## src/rtl/spn_cu_master.sv

```systemverilog
// spn_cu_master: host-facing request engine for the spn_if core.
// Accepts encrypt/decrypt requests, pulses one opcode into the core, waits
// for the matching registered core_valid (or a timeout), and queues
// {op, data, err} responses in a small FIFO with its own valid/ready port.
module spn_cu_master #(
    parameter int unsigned RSP_DEPTH = 4,
    parameter int unsigned TIMEOUT   = 8
) (
    input  logic        clk,
    input  logic        rst_n,
    input  logic        req_valid,
    output logic        req_ready,
    input  logic [1:0]  req_op,
    input  logic [15:0] req_data,
    input  logic [31:0] req_key,
    output logic [1:0]  core_opcode,
    output logic [15:0] core_data_in,
    output logic [31:0] core_key,
    input  logic [1:0]  core_valid,
    input  logic [15:0] core_data_out,
    output logic        rsp_valid,
    input  logic        rsp_ready,
    output logic [1:0]  rsp_op,
    output logic [15:0] rsp_data,
    output logic        rsp_err,
    output logic        busy,
    output logic [15:0] req_cnt,
    output logic [7:0]  err_cnt
);

    localparam int unsigned PW = $clog2(RSP_DEPTH);
    localparam int unsigned CW = $clog2(RSP_DEPTH + 1);
    localparam int unsigned TW = $clog2(TIMEOUT);

    typedef enum logic [1:0] {
        S_IDLE  = 2'd0,
        S_ISSUE = 2'd1,
        S_WAIT  = 2'd2
    } state_t;

    state_t        state;
    state_t        state_nxt;
    logic [1:0]    lat_op;
    logic [15:0]   lat_data;
    logic [31:0]   lat_key;
    logic [TW-1:0] timer;

    logic [18:0]   mem [RSP_DEPTH];
    logic [PW-1:0] wr_ptr;
    logic [PW-1:0] rd_ptr;
    logic [CW-1:0] count;
    logic [18:0]   head;

    logic          accept;
    logic          push;
    logic          pop;
    logic [1:0]    push_op;
    logic [15:0]   push_data;
    logic          push_err;

    // Gated with rst_n so the port reads 0 while reset is held.
    assign req_ready    = rst_n && (state == S_IDLE) && (count < CW'(RSP_DEPTH));
    assign busy         = (state != S_IDLE);
    assign core_opcode  = (state == S_ISSUE) ? lat_op : 2'b00;
    assign core_data_in = lat_data;
    assign core_key     = lat_key;

    assign rsp_valid = (count != '0);
    assign pop       = rsp_valid && rsp_ready;
    assign head      = mem[rd_ptr];
    assign {rsp_op, rsp_data, rsp_err} = rsp_valid ? head : '0;

    // Next-state logic and response push decision.
    always_comb begin
        state_nxt = state;
        accept    = 1'b0;
        push      = 1'b0;
        push_op   = lat_op;
        push_data = '0;
        push_err  = 1'b0;
        case (state)
            S_IDLE: begin
                if (req_valid && req_ready) begin
                    accept = 1'b1;
                    if (req_op == 2'b01 || req_op == 2'b10) begin
                        state_nxt = S_ISSUE;
                    end else begin
                        push     = 1'b1;
                        push_op  = req_op;
                        push_err = 1'b1;
                    end
                end
            end
            S_ISSUE: begin
                state_nxt = S_WAIT;
            end
            S_WAIT: begin
                if (core_valid == lat_op) begin
                    push      = 1'b1;
                    push_data = core_data_out;
                    state_nxt = S_IDLE;
                end else if (timer == TW'(TIMEOUT - 1)) begin
                    push      = 1'b1;
                    push_err  = 1'b1;
                    state_nxt = S_IDLE;
                end
            end
            default: begin
                state_nxt = S_IDLE;
            end
        endcase
    end

    // State register.
    always_ff @(posedge clk) begin
        if (!rst_n) begin
            state <= S_IDLE;
        end else begin
            state <= state_nxt;
        end
    end

    // Request latch: core inputs change only when a request is accepted.
    always_ff @(posedge clk) begin
        if (!rst_n) begin
            lat_op   <= '0;
            lat_data <= '0;
            lat_key  <= '0;
        end else if (accept) begin
            lat_op   <= req_op;
            lat_data <= req_data;
            lat_key  <= req_key;
        end
    end

    // WAIT cycle counter; cleared in every other state.
    always_ff @(posedge clk) begin
        if (!rst_n) begin
            timer <= '0;
        end else if (state == S_WAIT) begin
            timer <= timer + 1'b1;
        end else begin
            timer <= '0;
        end
    end

    // Response FIFO storage; validity is tracked by count, so no reset needed.
    always_ff @(posedge clk) begin
        if (rst_n && push) begin
            mem[wr_ptr] <= {push_op, push_data, push_err};
        end
    end

    // Response FIFO pointers and occupancy; push and pop may coincide.
    always_ff @(posedge clk) begin
        if (!rst_n) begin
            wr_ptr <= '0;
            rd_ptr <= '0;
            count  <= '0;
        end else begin
            if (push) begin
                wr_ptr <= wr_ptr + 1'b1;
            end
            if (pop) begin
                rd_ptr <= rd_ptr + 1'b1;
            end
            if (push && !pop) begin
                count <= count + 1'b1;
            end else if (pop && !push) begin
                count <= count - 1'b1;
            end
        end
    end

    // Accepted-request counter (wraps) and error-response counter (saturates).
    always_ff @(posedge clk) begin
        if (!rst_n) begin
            req_cnt <= '0;
            err_cnt <= '0;
        end else begin
            if (accept) begin
                req_cnt <= req_cnt + 1'b1;
            end
            if (push && push_err && (err_cnt != 8'hFF)) begin
                err_cnt <= err_cnt + 1'b1;
            end
        end
    end

endmodule

```

## config.mk

```make
export PLATFORM = ihp-sg13g2
export DESIGN_NAME = spn_cu_master
export DESIGN_NICKNAME = d
export VERILOG_FILES = /design/src/rtl/spn_cu_master.sv
export SDC_FILE = /design/constraint.sdc
export NUM_CORES = 1
export LEC_CHECK = 0
export BUFFER_PORTS_ARGS = -buffer_cell sg13g2_buf_4
export CORE_MARGIN = 22
export CORE_UTILIZATION = 55
export CTS_CLUSTER_SIZE = 8
export DETAILED_ROUTE_END_ITERATION = 8
export GPL_ROUTABILITY_DRIVEN = 1
export PLACE_DENSITY = 0.82
export SYNTH_ARGS = -nofsm -noshare
export SYNTH_HDL_FRONTEND = slang
export SYNTH_SLANG_ARGS = --single-unit
```

## constraint.sdc

```tcl
create_clock -name clk -period 1.65 [get_ports clk]
set_input_delay 0.0825 -clock clk [delete_from_list [all_inputs] [get_ports clk]]
set_output_delay 0.0825 -clock clk [all_outputs]
set_load 0.01 [all_outputs]
```

==> metrics list, run 1 <==
- Critical path capture point: mem[2][2]$_DFFE_PP_
- Wire segments on Metal3 add up to 12.6 mm in the final route.
- Leakage dissipation: 0.474 µW
- Setup repair after global routing left no endpoint under its margin.
* All-Layer GR Usage: 0.101
- DR vias: 6115
- Reg2reg end: mem[2][2]$_DFFE_PP_
- Number of remaining DRC errors: 0
- Routed signal wires occupy layers up through Metal5.
- The tool flagged a number of max-cap violations equal to 0.
* Final setup vio count: 0
- The number of global-route vias before repair is 6403.
- Share of the core filled with cells: 0.813
- Crit path launch type: flop
* Number of stages on the worst setup path: 7
- Status: finished, violations left
* Cell chosen for the clock root: sg13g2_buf_8
- Initial drt markers: 299
- The detailed router put a total of 17.5 mm of wire on Metal2.
- CTS saw 164 sinks.
* Critical Path End Type: flop
- Of the cells placed in the final design, the portion with a size suffix greater than 1 is 0.206.
- Detailed Routing Iterations Pass 1: 4
- Antenna violations before repair: 0
* Flop and latch count out of synthesis: 164
- CTS HTree Levels: 5
- Total Die Area: 0.0410 mm²
- Once detail routing completed, the nets flagged for antenna violations numbered 0.
- The largest individual stage delay along the critical path comes from the cell sg13g2_dfrbpq_1.
- Routability-driven placement finished with a final weighted congestion of 0.584.
- Clock latency on the worst-skew pair, taken at its later pin, is 0.37 ns.
* Unique cell type count in the Yosys netlist: 32
- Number of placed I/O pins: 168
* Final critical-path required period: 1.50 ns
- After synthesis, the largest family of logic cells by area is multiplexers.
- The region available for standard cell placement spans 0.0245 mm².
* Number of vias per cell: 5.47
- The clock arrives with 0.00790 ns of skew.
* Mapped cell area: 0.0138 mm²
- Proportion of synthesized area in mux cells: 0.160
- For the pin with the worst max-slew slack, the measured transition is 0.328 ns.
* Die outline width: 202 µm
- Of all nets on the critical path, the largest fanout is 8.
* WL per Instance: 27.9 µm
- Register area share after synthesis: 0.582
- Worst Setup SP: lat_op[0]$_SDFFE_PN0P_
- Total power density per cell area: 555 mW/mm²
- The worst pin sits at a relative slew slack of 0.869.
* Achievable clock frequency: 0.665 GHz
- TritonCTS built the clock tree.
* Total clock buffers created by CTS: 49
* Final total negative setup slack: 0 ns
- Area added between synthesis and finish: 44.4%
* Number of max-fanout violations in the final report: 1
- On the worst path, the slowest cell contributes a delay of 0.22 ns.
- Traced cell by cell, the critical path runs through xnor2_1 > a21o_1 > a21oi_2 > nor4_1 > buf_1 > buf_2 > mux2_1.
* Top area cells in the synthesized netlist: sg13g2_dfrbpq_1, sg13g2_mux2_1, sg13g2_nand2_1, sg13g2_mux4_1, sg13g2_a21oi_1
- Most instantiated library cell after synthesis: sg13g2_dfrbpq_1
- The commonest cells after synthesis are sg13g2_dfrbpq_1, sg13g2_nand2_1, sg13g2_mux2_1.
- Worst hold path class: primary input to flop
- Count of buffer and inverter cells on the critical path: 2
- Compound-cell area share of the yosys netlist: 0.0473
- After legalization and detailed placement, the total HPWL measured 20.8 mm.
* Max-slew violations: 0
* Yosys Warn Count: 1
- Entering global routing, the biggest net connects 17 pins.
* Final routed wirelength across all metal layers: 31.2 mm
- Endpoint arrival time on the critical path: 1.75 ns
- Port buffering added 167 buffers.
- The number of cells on the worst reg-to-reg path is 7.
- Max Root-Sink Buffers: 3
* Die height: 202 µm
- In this run the mean area of a mapped cell was 20.9 µm².
- VDD sags by at most 12.2 mV.
* # resized after CTS: 0
- Wire length of the first global-routing pass: 46.9 mm
- For this configuration, the core starts out at a cell density of 0.563.
- The worst register-to-register path has a setup slack of 0.15 ns.
- Overall overflow remaining after global route: 0
- For this floorplan the total number of well-tap instances is 0.
- The number of failing hold endpoints at the final stage was 0.
- In this design, the largest share of critical-path delay is due to buffers and inverters.
* Startpoint of the most critical register-to-register path: lat_op[0]$_SDFFE_PN0P_
* Share of the synthesized netlist area taken by xor and xnor gates: 0.0252
* Synthesized instance count: 662
- In this run the core area contains 41 standard-cell rows.
- Final worst-path cycle share: 0.912
- For this run, the leading register cell type out of synthesis is sg13g2_dfrbpq_1.
- Dominant cell type by area after synthesis: sg13g2_dfrbpq_1
- Area share of and/or/nand/nor cells after synthesis: 0.149
- For this run, the post-layout net count is 1187.
- The final reports fail on fanout limit.
* Routed wl Metal4: 1.08 mm
- The repair_antennas step left the layout with diodes totalling 0.
* Kind of critical path: flop to flop
- Fraction of synthesized cell area taken by the top area cell type: 0.582
- Required arrival time at the worst endpoint: 1.89 ns
* Clock-pin slew reported for the worst setup and hold paths after clock tree synthesis: 0.03 ns
-- cell type report --
cell class	instances	area, µm²
clock buffer	49	1500
timing repair buffer	284	3860
clock inverter	4	21.8
fill	837	4600
tie	164	1190
sequential	164	8030
multi-input combinational	439	5270
inverter	13	70.8
-- worst min-delay path, cell delays in order --
cell and delay [ns]:
sg13g2_buf_4 0.06, sg13g2_and2_1 0.10, sg13g2_mux2_1 0.12
-- cells in the final DEF (no fill, tap or decap) --
master	count
sg13g2_nor2b_2	1
sg13g2_nor2_2	1
sg13g2_nand3_1	8
sg13g2_buf_2	6
sg13g2_buf_8	36
sg13g2_a21o_1	3
sg13g2_buf_4	169
sg13g2_and3_1	4
sg13g2_a221oi_1	2
sg13g2_mux2_1	82
sg13g2_nor3_1	8
sg13g2_or4_1	1
sg13g2_buf_1	49
sg13g2_or2_1	4
sg13g2_buf_16	16
sg13g2_mux4_1	19
sg13g2_tiehi	164
sg13g2_nor4_1	3
sg13g2_nor2_1	34
sg13g2_xnor2_1	17
sg13g2_o21ai_1	6
sg13g2_inv_1	17
sg13g2_a21oi_2	1
sg13g2_xor2_1	7
sg13g2_and4_1	8
sg13g2_dlygate4sd3_1	57
sg13g2_nor2b_1	3
sg13g2_dfrbpq_1	164
sg13g2_nand2b_1	2
sg13g2_and2_1	45
sg13g2_nand4_1	8
sg13g2_a21oi_1	57
sg13g2_nand2_1	113
sg13g2_or3_1	2
-- report_power, final --
part | internal (µW) | switching [µW]
clock network | 2880 | 1330
registers | 5580 | 93.2
logic | 726 | 467
-- stage by stage --
stage	setup slack, ns	power [µW]	cells	hold WS, ns	instance area (µm²)
floorplan	0.350	6420	825	0.188	15000
global placement	0.213	6770	1005	0.253	17500
detailed placement	0.137	6790	1005	0.256	17500
CTS	0.0883	11100	1114	0.000905	19900
global route	0.00419	11400	1117	0.00640	20000
finish	0.146	11100	1117	0.0221	20000
-- logic make-up (layout without fill, tap and decap cells) --
kind of cell    Yosys count  in the layout
other cells               1            164
flops                   164            164
simple gates            245            245
mux                     101            101
compound gates           69             69
buf+inv                  58            350
xor+xnor                 24             24
-- sequential cells by signal, indices dropped and copies added (netlist names), named ones only --
name,cells
state,2
wr_ptr,2
timer,3
req_cnt,16
err_cnt,8
lat_op,2
count,3
core_key,32
rd_ptr,2
mem,76
core_data_in,16
-- repair_timing --
item,CTS,global route
hold buffers,56,1
setup buffers,0,2
endpoints found under the setup margin,0,18
hold endpoints to repair,59,1
-- how the worst min path moves through the flow --
stage                       from                            to  slack, ns  depth (start not counted)
3_3_place_gp         req_key[19]     core_key[19]$_SDFFE_PN0P_       0.25                          3
5_1_grt        core_data_out[10]          mem[3][11]$_DFFE_PP_      0.006                          3
4_1_cts        core_data_out[10]          mem[2][11]$_DFFE_PP_     0.0009                          3
2_1_floorplan        req_data[0]  core_data_in[0]$_SDFFE_PN0P_       0.19                          2
6_report        core_data_out[6]           mem[2][7]$_DFFE_PP_       0.02                          3
3_5_place_dp          req_key[1]      core_key[1]$_SDFFE_PN0P_       0.26                          3
-- metal layers --
metal	GRT usage	vias to the layer above
Metal5	0	-
Metal4	0.00322	5
Metal3	0.146	164
Metal2	0.270	2794
Metal1	-	3152
(Power assumes the default switching activity.)
==> inputs of run 2 (changes only) <==
--- a/config.mk
+++ b/config.mk
@@ -7,10 +7,13 @@
 export LEC_CHECK = 0
 export BUFFER_PORTS_ARGS = -buffer_cell sg13g2_buf_4
+export CAP_MARGIN = 30
+export CELL_PAD_IN_SITES_DETAIL_PLACEMENT = 0
+export CELL_PAD_IN_SITES_GLOBAL_PLACEMENT = 2
 export CORE_MARGIN = 22
-export CORE_UTILIZATION = 55
+export CORE_UTILIZATION = 38
 export CTS_CLUSTER_SIZE = 8
 export DETAILED_ROUTE_END_ITERATION = 8
 export GPL_ROUTABILITY_DRIVEN = 1
-export PLACE_DENSITY = 0.82
+export PLACE_DENSITY_LB_ADDON = 0.1
 export SYNTH_ARGS = -nofsm -noshare
 export SYNTH_HDL_FRONTEND = slang
==> constraint.sdc (replaced) <==
create_clock -name clk -period 1.65 [get_ports clk]
set_input_delay 0.165 -clock clk [delete_from_list [all_inputs] [get_ports clk]]
set_output_delay 0.165 -clock clk [all_outputs]
set_load 0.01 [all_outputs]
==> run 2 against run 1 <==
Compared with the run above: the flow still finishes with violations (fanout limit); sequential share of layout area is 0.29 points higher; design area is 0.69% lower; clock power is 1% lower; clock-buffer cell count stayed put; first-iteration DRC count is 43% lower; sequential power hardly changed; combinational power is 3% lower; hold slack better by 0.052 ns; fmax is 0.77% lower; power is 0.78% lower.
==> metrics list, run 2 (same netlist as run 1, synthesis figures left out) <==
* Status: finished, violations left (unchanged)
- Violated checks: fanout limit (unchanged).
- Clock-pin slew reported for the worst setup and hold paths after clock tree synthesis: 0.02 ns (was 0.03 ns)
- Setup repair after global routing missed its margin: true (was false)
* Critical Path End Type: flop (unchanged)
* Most common cell after layout, fill and taps aside: sg13g2_buf_4 (unchanged)
* Number of vias per cell: 5.09 (was 5.47)
- The maximum VDD drop came to 8.14 mV (was 12.2 mV).
* Number of max-fanout violations in the final report: 1 (unchanged)
* Crit path max fanout: 6 (was 8)
* Most used cells in the layout excluding fill and tap cells: sg13g2_buf_4, sg13g2_tiehi, sg13g2_dfrbpq_1, sg13g2_nand2_1, sg13g2_mux2_1 (was sg13g2_buf_4, sg13g2_dfrbpq_1, sg13g2_tiehi, sg13g2_nand2_1, sg13g2_mux2_1)
- Final hold violation count: 0 (unchanged)
- Leakage dissipation: 1.16 µW (was 0.474 µW)
- The quantity of I/O buffers inserted on ports is 167 (unchanged).
- Count of buffer and inverter cells on the critical path: 3 (was 2)
- Die height: 235 µm (was 202 µm)
* Top Family by Delay on Critical Path: buffers and inverters (unchanged)
- Clock Sink Count: 164 (unchanged)
- Total chip power: 11000 µW (was 11100 µW)
* Detailed Routing Iterations Pass 1: 4 (unchanged)
- Crit-path cells: dlygate4sd3_1 > buf_4 > xnor2_1 > and4_1 > a21o_1 > and4_1 > buf_1 > mux2_1 (was xnor2_1 > a21o_1 > a21oi_2 > nor4_1 > buf_1 > buf_2 > mux2_1)
- The placeable core region is 0.0360 mm² (was 0.0245 mm²).
- Pin count of the biggest net entering global routing: 17 (unchanged)
- Area added between synthesis and finish: 43.4% (was 44.4%)
- The initial standard-cell utilization of the core is 0.384 (was 0.563).
- DR vias: 5655 (was 6115)
- The start point of the critical path is req_op[1] (was lat_op[0]$_SDFFE_PN0P_).
* Number of placed I/O pins: 168 (unchanged)
- The worst endpoint required time came to 1.90 ns (was 1.89 ns).
* Placed Instances: 1009 (was 1005)
- The die outline area was 0.0551 mm² (was 0.0410 mm²).
- The data arrival time at the worst-slack endpoint is 1.77 ns (was 1.75 ns).
* Highest-delay cell along the critical path: sg13g2_dlygate4sd3_1 (was sg13g2_dfrbpq_1)
- The root buffer cell is sg13g2_buf_8 (unchanged).
* Cell mode on critical path: sg13g2_and4_1
- Final estimated routing congestion in global placement: 0.576 (was 0.584)
* Antenna cells: 0 (unchanged)
* Max-slew violations: 0 (unchanged)
* Total power density per cell area: 555 mW/mm² (about the same)
* Max Root-Sink Buffers: 3 (unchanged)
- The site row count was 50 (was 41).
- The DRC violation count after routing is 0 (unchanged).
* Clock network fraction of design power: 0.380 (about the same)
- The part of the cycle the worst path needs was 0.919 (was 0.912).
- Flop pwr share: 0.516 (was 0.512)
* Worst hold path class: primary input to flop (unchanged)
- Worst-skew pair later-pin latency: 0.37 ns (about the same)
- Busiest grt layer: Metal2 (unchanged)
* Overall overflow remaining after global route: 0 (unchanged)
- Fraction of Metal2 tracks used by global routing: 0.179 (was 0.270)
* Number of flip-flops under the largest register name: 76 (unchanged)
- The HPWL after detailed placement is 22.6 mm (was 20.8 mm).
- The share of post-route cells with drive strength above 1 was 0.210 (was 0.206).
* Global-route Metal3 utilization: 0.115 (was 0.146)
- CTS HTree Levels: 5 (unchanged)
* Max-cap violations: 0 (unchanged)
- Top reg by flops: mem (unchanged)
- Initial drt markers: 171 (was 299)
- WL per Instance: 25.9 µm (was 27.9 µm)
- The startpoint of the tightest hold check path is rsp_ready (was core_data_out[6]).
* Final Skew: 0.00472 ns (was 0.00790 ns)
* Number of tap cells inserted: 0 (unchanged)
- The number of setup violations in the final report came to 0 (unchanged).
- Antenna violations before repair: 0 (unchanged)
* Clock tree from TritonCTS: built (unchanged)
* Crit path launch type: primary input (was flop)
* Total Nets Final: 1182 (was 1187)
- Residual antenna-violating net count after detailed routing: 0 (unchanged)
* Transition time of the tightest slew-check pin: 0.314 ns (was 0.328 ns)
- Power dissipated by switching net loads: 1820 µW (was 1890 µW)
- Wire length of the first global-routing pass: 45.2 mm (was 46.9 mm)
- Number of cells in the finished layout apart from fillers: 1112 (was 1117)
- The share of total power in combinational logic is 0.105 (was 0.108).
* Sw Ratio: 0.166 (was 0.171)
* Total clock buffers created by CTS: 49 (unchanged)
* Internal power of the cells: 9160 µW (was 9180 µW)
- The routing usage on Metal4 was 0 (was 0.00322).
* Final total negative setup slack: 0 ns (unchanged)
* Max-slew headroom at the worst pin: 0.875 (was 0.869)
* Die outline width: 235 µm (was 202 µm)
- The reg-to-reg critical path startpoint is lat_op[1]$_SDFFE_PN0P_ (was lat_op[0]$_SDFFE_PN0P_).
* Final routed wirelength across all metal layers: 28.8 mm (was 31.2 mm)
* Achievable clock frequency: 0.660 GHz (was 0.665 GHz)
- The total global-route track usage is 0.0718 (was 0.101).
* Final critical-path required period: 1.52 ns (was 1.50 ns)
- Via count of the first global-routing pass: 6413 (was 6403)
- The stage delay of the slowest cell on the critical path is 0.37 ns (was 0.22 ns).
- Kind of critical path: primary input to flop (was flop to flop)
[run 2: cell types whose count changed in the layout (fill, tap and decap cells not counted), sizes merged]
cell	before	now
buf	276	278
dlygate4sd3	57	50
[run 2: path summary, 6_finish.rpt]
kind,endpoint,slack (ns),cells after the start
min reg2reg,core_data_in[3]$_SDFFE_PN0P_,0.30,2
max,mem[3][14]$_DFFE_PP_,0.13,8
max reg2reg,mem[3][14]$_DFFE_PP_,0.16,6
min,flop,0.07,4
[run 2: area by class of cell]
| type | instances | area (µm²) |
|---|---|---|
| fillers | 1938 | 16200 |
| inverters | 13 | 70.8 |
| clock inverters | 4 | 21.8 |
| clock buffers | 49 | 1500 |
| multi-input cells | 439 | 5270 |
| flip-flops and latches | 164 | 8040 |
| tie cells | 164 | 1190 |
| repair buffers | 279 | 3720 |
[run 2: timing repair]
action / 4_1_cts / 5_1_grt
hold endpoints to repair: 50 / 0
hold buffers: 50 / 0
gates resized for setup: 0 / 1
setup buffers: 0 / 0
endpoints found under the setup margin: 0 / 15
[run 2: worst register-to-register path: stages (launching register included)]
cell,delay (ns)
sg13g2_dfrbpq_1,0.22
sg13g2_xnor2_1,0.16
sg13g2_a21o_1,0.18
sg13g2_a21o_1,0.19
sg13g2_and4_1,0.26
sg13g2_buf_1,0.18
sg13g2_mux2_1,0.19
[run 2: layer usage]
metal	vias up	routed length, µm
Metal5	-	0
Metal4	0	115
Metal3	24	12700
Metal2	2488	16000
Metal1	3143	-
[run 2: through the flow]
stage          utilization  hold WS, ns  cell area (µm²)  setup slack, ns
5_1_grt              0.550       0.0700            19800         -0.00554
3_3_place_gp         0.485        0.278            17500            0.175
2_1_floorplan            -        0.267            15000            0.349
4_1_cts              0.550       0.0641            19800          0.00714
6_report             0.550       0.0742            19800            0.134
3_5_place_dp         0.485        0.295            17500            0.123
[run 2: power by group through the flow]
stage / sequential [µW] / clock [µW] / combinational, µW
floorplan: 5680 / 0 / 740
global placement: 5710 / 0 / 1080
detailed placement: 5710 / 0 / 1090
CTS: 5660 / 4250 / 1170
global route: 5680 / 4430 / 1250
finish: 5660 / 4170 / 1150
==> inputs of run 3 (changes only) <==
==> constraint.sdc (replaced) <==
create_clock -name clk -period 1.65 [get_ports clk]
set_input_delay 0.0825 -clock clk [delete_from_list [all_inputs] [get_ports clk]]
set_output_delay 0.0825 -clock clk [all_outputs]
set_load 0.01 [all_outputs]
==> run 3 against run 2 <==
Compared with the run above: the flow still finishes with violations (fanout limit); via count up 1.1%; hold slack got worse by 0.052 ns; sequential share of layout area decreased by 0.36 points; clock power about the same; clock-buffer cell count is the same; sequential power barely moved; setup slack lost 0.0056 ns.
==> metrics list, run 3 (same netlist as run 1, synthesis figures left out) <==
* Die height: 235 µm (unchanged)
- Max Root-Sink Buffers: 3 (unchanged)
- Final Skew: 0.00446 ns (was 0.00472 ns)
- The number of nets in the layout was 1191 (was 1182).
- The flip-flop count of the largest register, all copies and words added was 76 (unchanged).
* Crit path max fanout: 7 (was 6)
* Final total negative setup slack: 0 ns (unchanged)
- The site row count came to 50 (unchanged).
- The initial standard-cell utilization of the core came to 0.384 (unchanged).
- I/O Buffers: 167 (unchanged)
* Total Die Area: 0.0551 mm² (unchanged)
- Critical Path End Type: flop (unchanged)
- The area overhead of the layout relative to synthesis is 44.7% (was 43.4%).
- Number of max-fanout violations in the final report: 1 (unchanged)
* Cell chosen for the clock root: sg13g2_buf_8 (unchanged)
- The number of setup violations in the final report was 0 (unchanged).
- The stage delay of the slowest cell on the critical path came to 0.37 ns (about the same).
- The number of well taps came to 0 (unchanged).
- The data arrival time at the worst-slack endpoint was 1.77 ns (about the same).
* Required arrival time at the worst endpoint: 1.90 ns (about the same)
- The tightest slew margin relative to the limit is 0.882 (was 0.875).
- The width of the die is 235 µm (unchanged).
- Achievable clock frequency: 0.657 GHz (was 0.660 GHz)
- Final routed wirelength across all metal layers: 29.1 mm (was 28.8 mm)
- Worst-skew pair later-pin latency: 0.37 ns (about the same)
- The maximum VDD drop was 10.7 mV (was 8.14 mV).
- Crit-path cells: dlygate4sd3_1 > buf_4 > nor2b_2 > and4_1 > a21o_1 > and4_2 > buf_2 > mux2_1 (was dlygate4sd3_1 > buf_4 > xnor2_1 > and4_1 > a21o_1 > and4_1 > buf_1 > mux2_1)
* Residual antenna-violating net count after detailed routing: 0 (unchanged)
* Storage cell area: 0.00804 mm² (unchanged)
- Antenna violations before repair: 0 (unchanged)
* Fillcell total: 1898 (was 1938)
* Final hold violation count: 0 (unchanged)
- Transition time of the tightest slew-check pin: 0.295 ns (was 0.314 ns)
- The count of pins on the block boundary was 168 (unchanged).
* Routed wl Metal4: 232 µm (was 115 µm)
- Setup repair after global routing missed its margin: false (was true).
- The category of the critical setup timing path was primary input to flop (unchanged).
- The total count of max-transition violations in the final report is 0 (unchanged).
* Most common cell after layout, fill and taps aside: sg13g2_buf_4 (unchanged)
- HPWL Detailed: 22.8 mm (was 22.6 mm)
- Clock-pin slew reported for the worst setup and hold paths after clock tree synthesis: 0.03 ns (was 0.02 ns)
- Highest-delay cell along the critical path: sg13g2_dlygate4sd3_1 (unchanged)
* Worst hold path class: primary input to flop (unchanged)
- Fin Hold WS: 0.0223 ns (was 0.0742 ns)
* Top reg by flops: mem (unchanged)
* Most used cells in the layout excluding fill and tap cells: sg13g2_buf_4, sg13g2_tiehi, sg13g2_dfrbpq_1, sg13g2_nand2_1, sg13g2_mux2_1 (unchanged)
- Metal2 wire length: 16.2 mm (was 16.0 mm)
* Antenna cells: 0 (unchanged)
- The Metal3 wire length is 12.6 mm (was 12.7 mm).
- The starting DRC count in detailed routing is 176 (was 171).
* Clock Sink Count: 164 (unchanged)
* Clock tree from TritonCTS: built (unchanged)
* Status: finished, violations left (unchanged)
* Number of remaining DRC errors: 0 (unchanged)
* Pin count of the biggest net entering global routing: 17 (unchanged)
- Proportion of layout cells with a drive suffix above 1: 0.208 (was 0.210)
* Via count of the first global-routing pass: 6505 (was 6413)
- DR vias: 5718 (was 5655)
* WL per Instance: 26.0 µm (was 25.9 µm)
- Total clock buffers created by CTS: 49 (unchanged)
* Finished Cell Area: 0.0200 mm² (was 0.0198 mm²)
- The total power divided by cell area came to 551 mW/mm² (was 555 mW/mm²).
* Max-cap violations: 0 (unchanged)
- The number of levels in the clock H-tree was 5 (unchanged).
* All-Layer GR Usage: 0.0716 (was 0.0718)
- The area used by multi-input combinational logic was 0.00527 mm² (about the same).
* Instance area at placement: 0.0175 mm² (about the same)
- The via density per instance was 5.10 (was 5.09).
* Violated checks: fanout limit (unchanged)
- Overall overflow remaining after global route: 0 (unchanged)
- The top cell family by delay on the critical path is buffers and inverters (unchanged).
* Count of buffer and inverter cells on the critical path: 3 (unchanged)
- Detailed Routing Iterations Pass 1: 4 (unchanged)
* Final estimated routing congestion in global placement: 0.574 (was 0.576)
- The leakage power figure was 1.16 µW (about the same).
- Crit path launch type: primary input (unchanged)
- The wire length of the first global-routing pass is 45.1 mm (was 45.2 mm).
- Final critical-path required period: 1.52 ns (about the same)
- The placeable core region is 0.0360 mm² (unchanged).
- Final worst-path cycle share: 0.922 (was 0.919)
run 3: cell types whose count changed in the layout (fill, tap and decap cells not counted), sizes merged:
cell / before / now
dlygate4sd3: 50 / 60
buf: 278 / 277
run 3: worst paths after layout:
path                              from                        end  slack (ns)  cells past startpoint
max reg2reg     lat_op[1]$_SDFFE_PN0P_        mem[3][5]$_DFFE_PP_        0.15                      6
min reg2reg  core_key[14]$_SDFFE_PN0P_  core_key[14]$_SDFFE_PN0P_        0.30                      2
max                              rst_n        mem[3][5]$_DFFE_PP_        0.13                      8
min                   core_data_out[6]        mem[2][7]$_DFFE_PP_        0.02                      3
run 3: routing by layer:
metal | part of all wire | track usage
Metal2 | 0.56 | 0.181
Metal3 | 0.43 | 0.112
Metal4 | 0.0080 | 0.000640
Metal5 | 0 | 0
run 3: where the power goes:
| group | total, µW | switching, µW | internal, µW |
|---|---|---|---|
| logic | 1170 | 441 | 724 |
| registers | 5670 | 90.0 | 5580 |
| clock network | 4170 | 1290 | 2880 |
run 3: what timing repair did:
item | CTS | global route
gates resized for setup | 0 | 4
setup endpoints to repair | 0 | 21
endpoints found under the hold margin | 71 | 0
hold buffers | 60 | 0
setup buffers | 0 | 0
run 3: worst register-to-register path, stage by stage (launching register included):
cell	delay, ns
sg13g2_dfrbpq_1	0.22
sg13g2_xnor2_1	0.14
sg13g2_a21o_1	0.17
sg13g2_a21o_1	0.18
sg13g2_and4_2	0.29
sg13g2_buf_2	0.19
sg13g2_mux2_1	0.19
run 3: through the flow:
stage | instances | utilization | total power (µW) | worst slack, ns
global placement | 1008 | 0.485 | 6790 | 0.149
detailed placement | 1008 | 0.485 | 6800 | 0.0910
finish | 1121 | 0.555 | 11000 | 0.128
floorplan | 825 | - | 6420 | 0.350
global route | 1121 | 0.555 | 11400 | 0.0222
CTS | 1121 | 0.555 | 11100 | 0.0444
run 3: final cells by class:
type	count	area share
Sequential cell	164	0.402
Multi-Input combinational cell	439	0.264
Timing Repair Buffer	288	0.195
Clock buffer	49	0.0752
Tie cell	164	0.0595
Inverter	13	0.00354
Clock inverter	4	0.00109
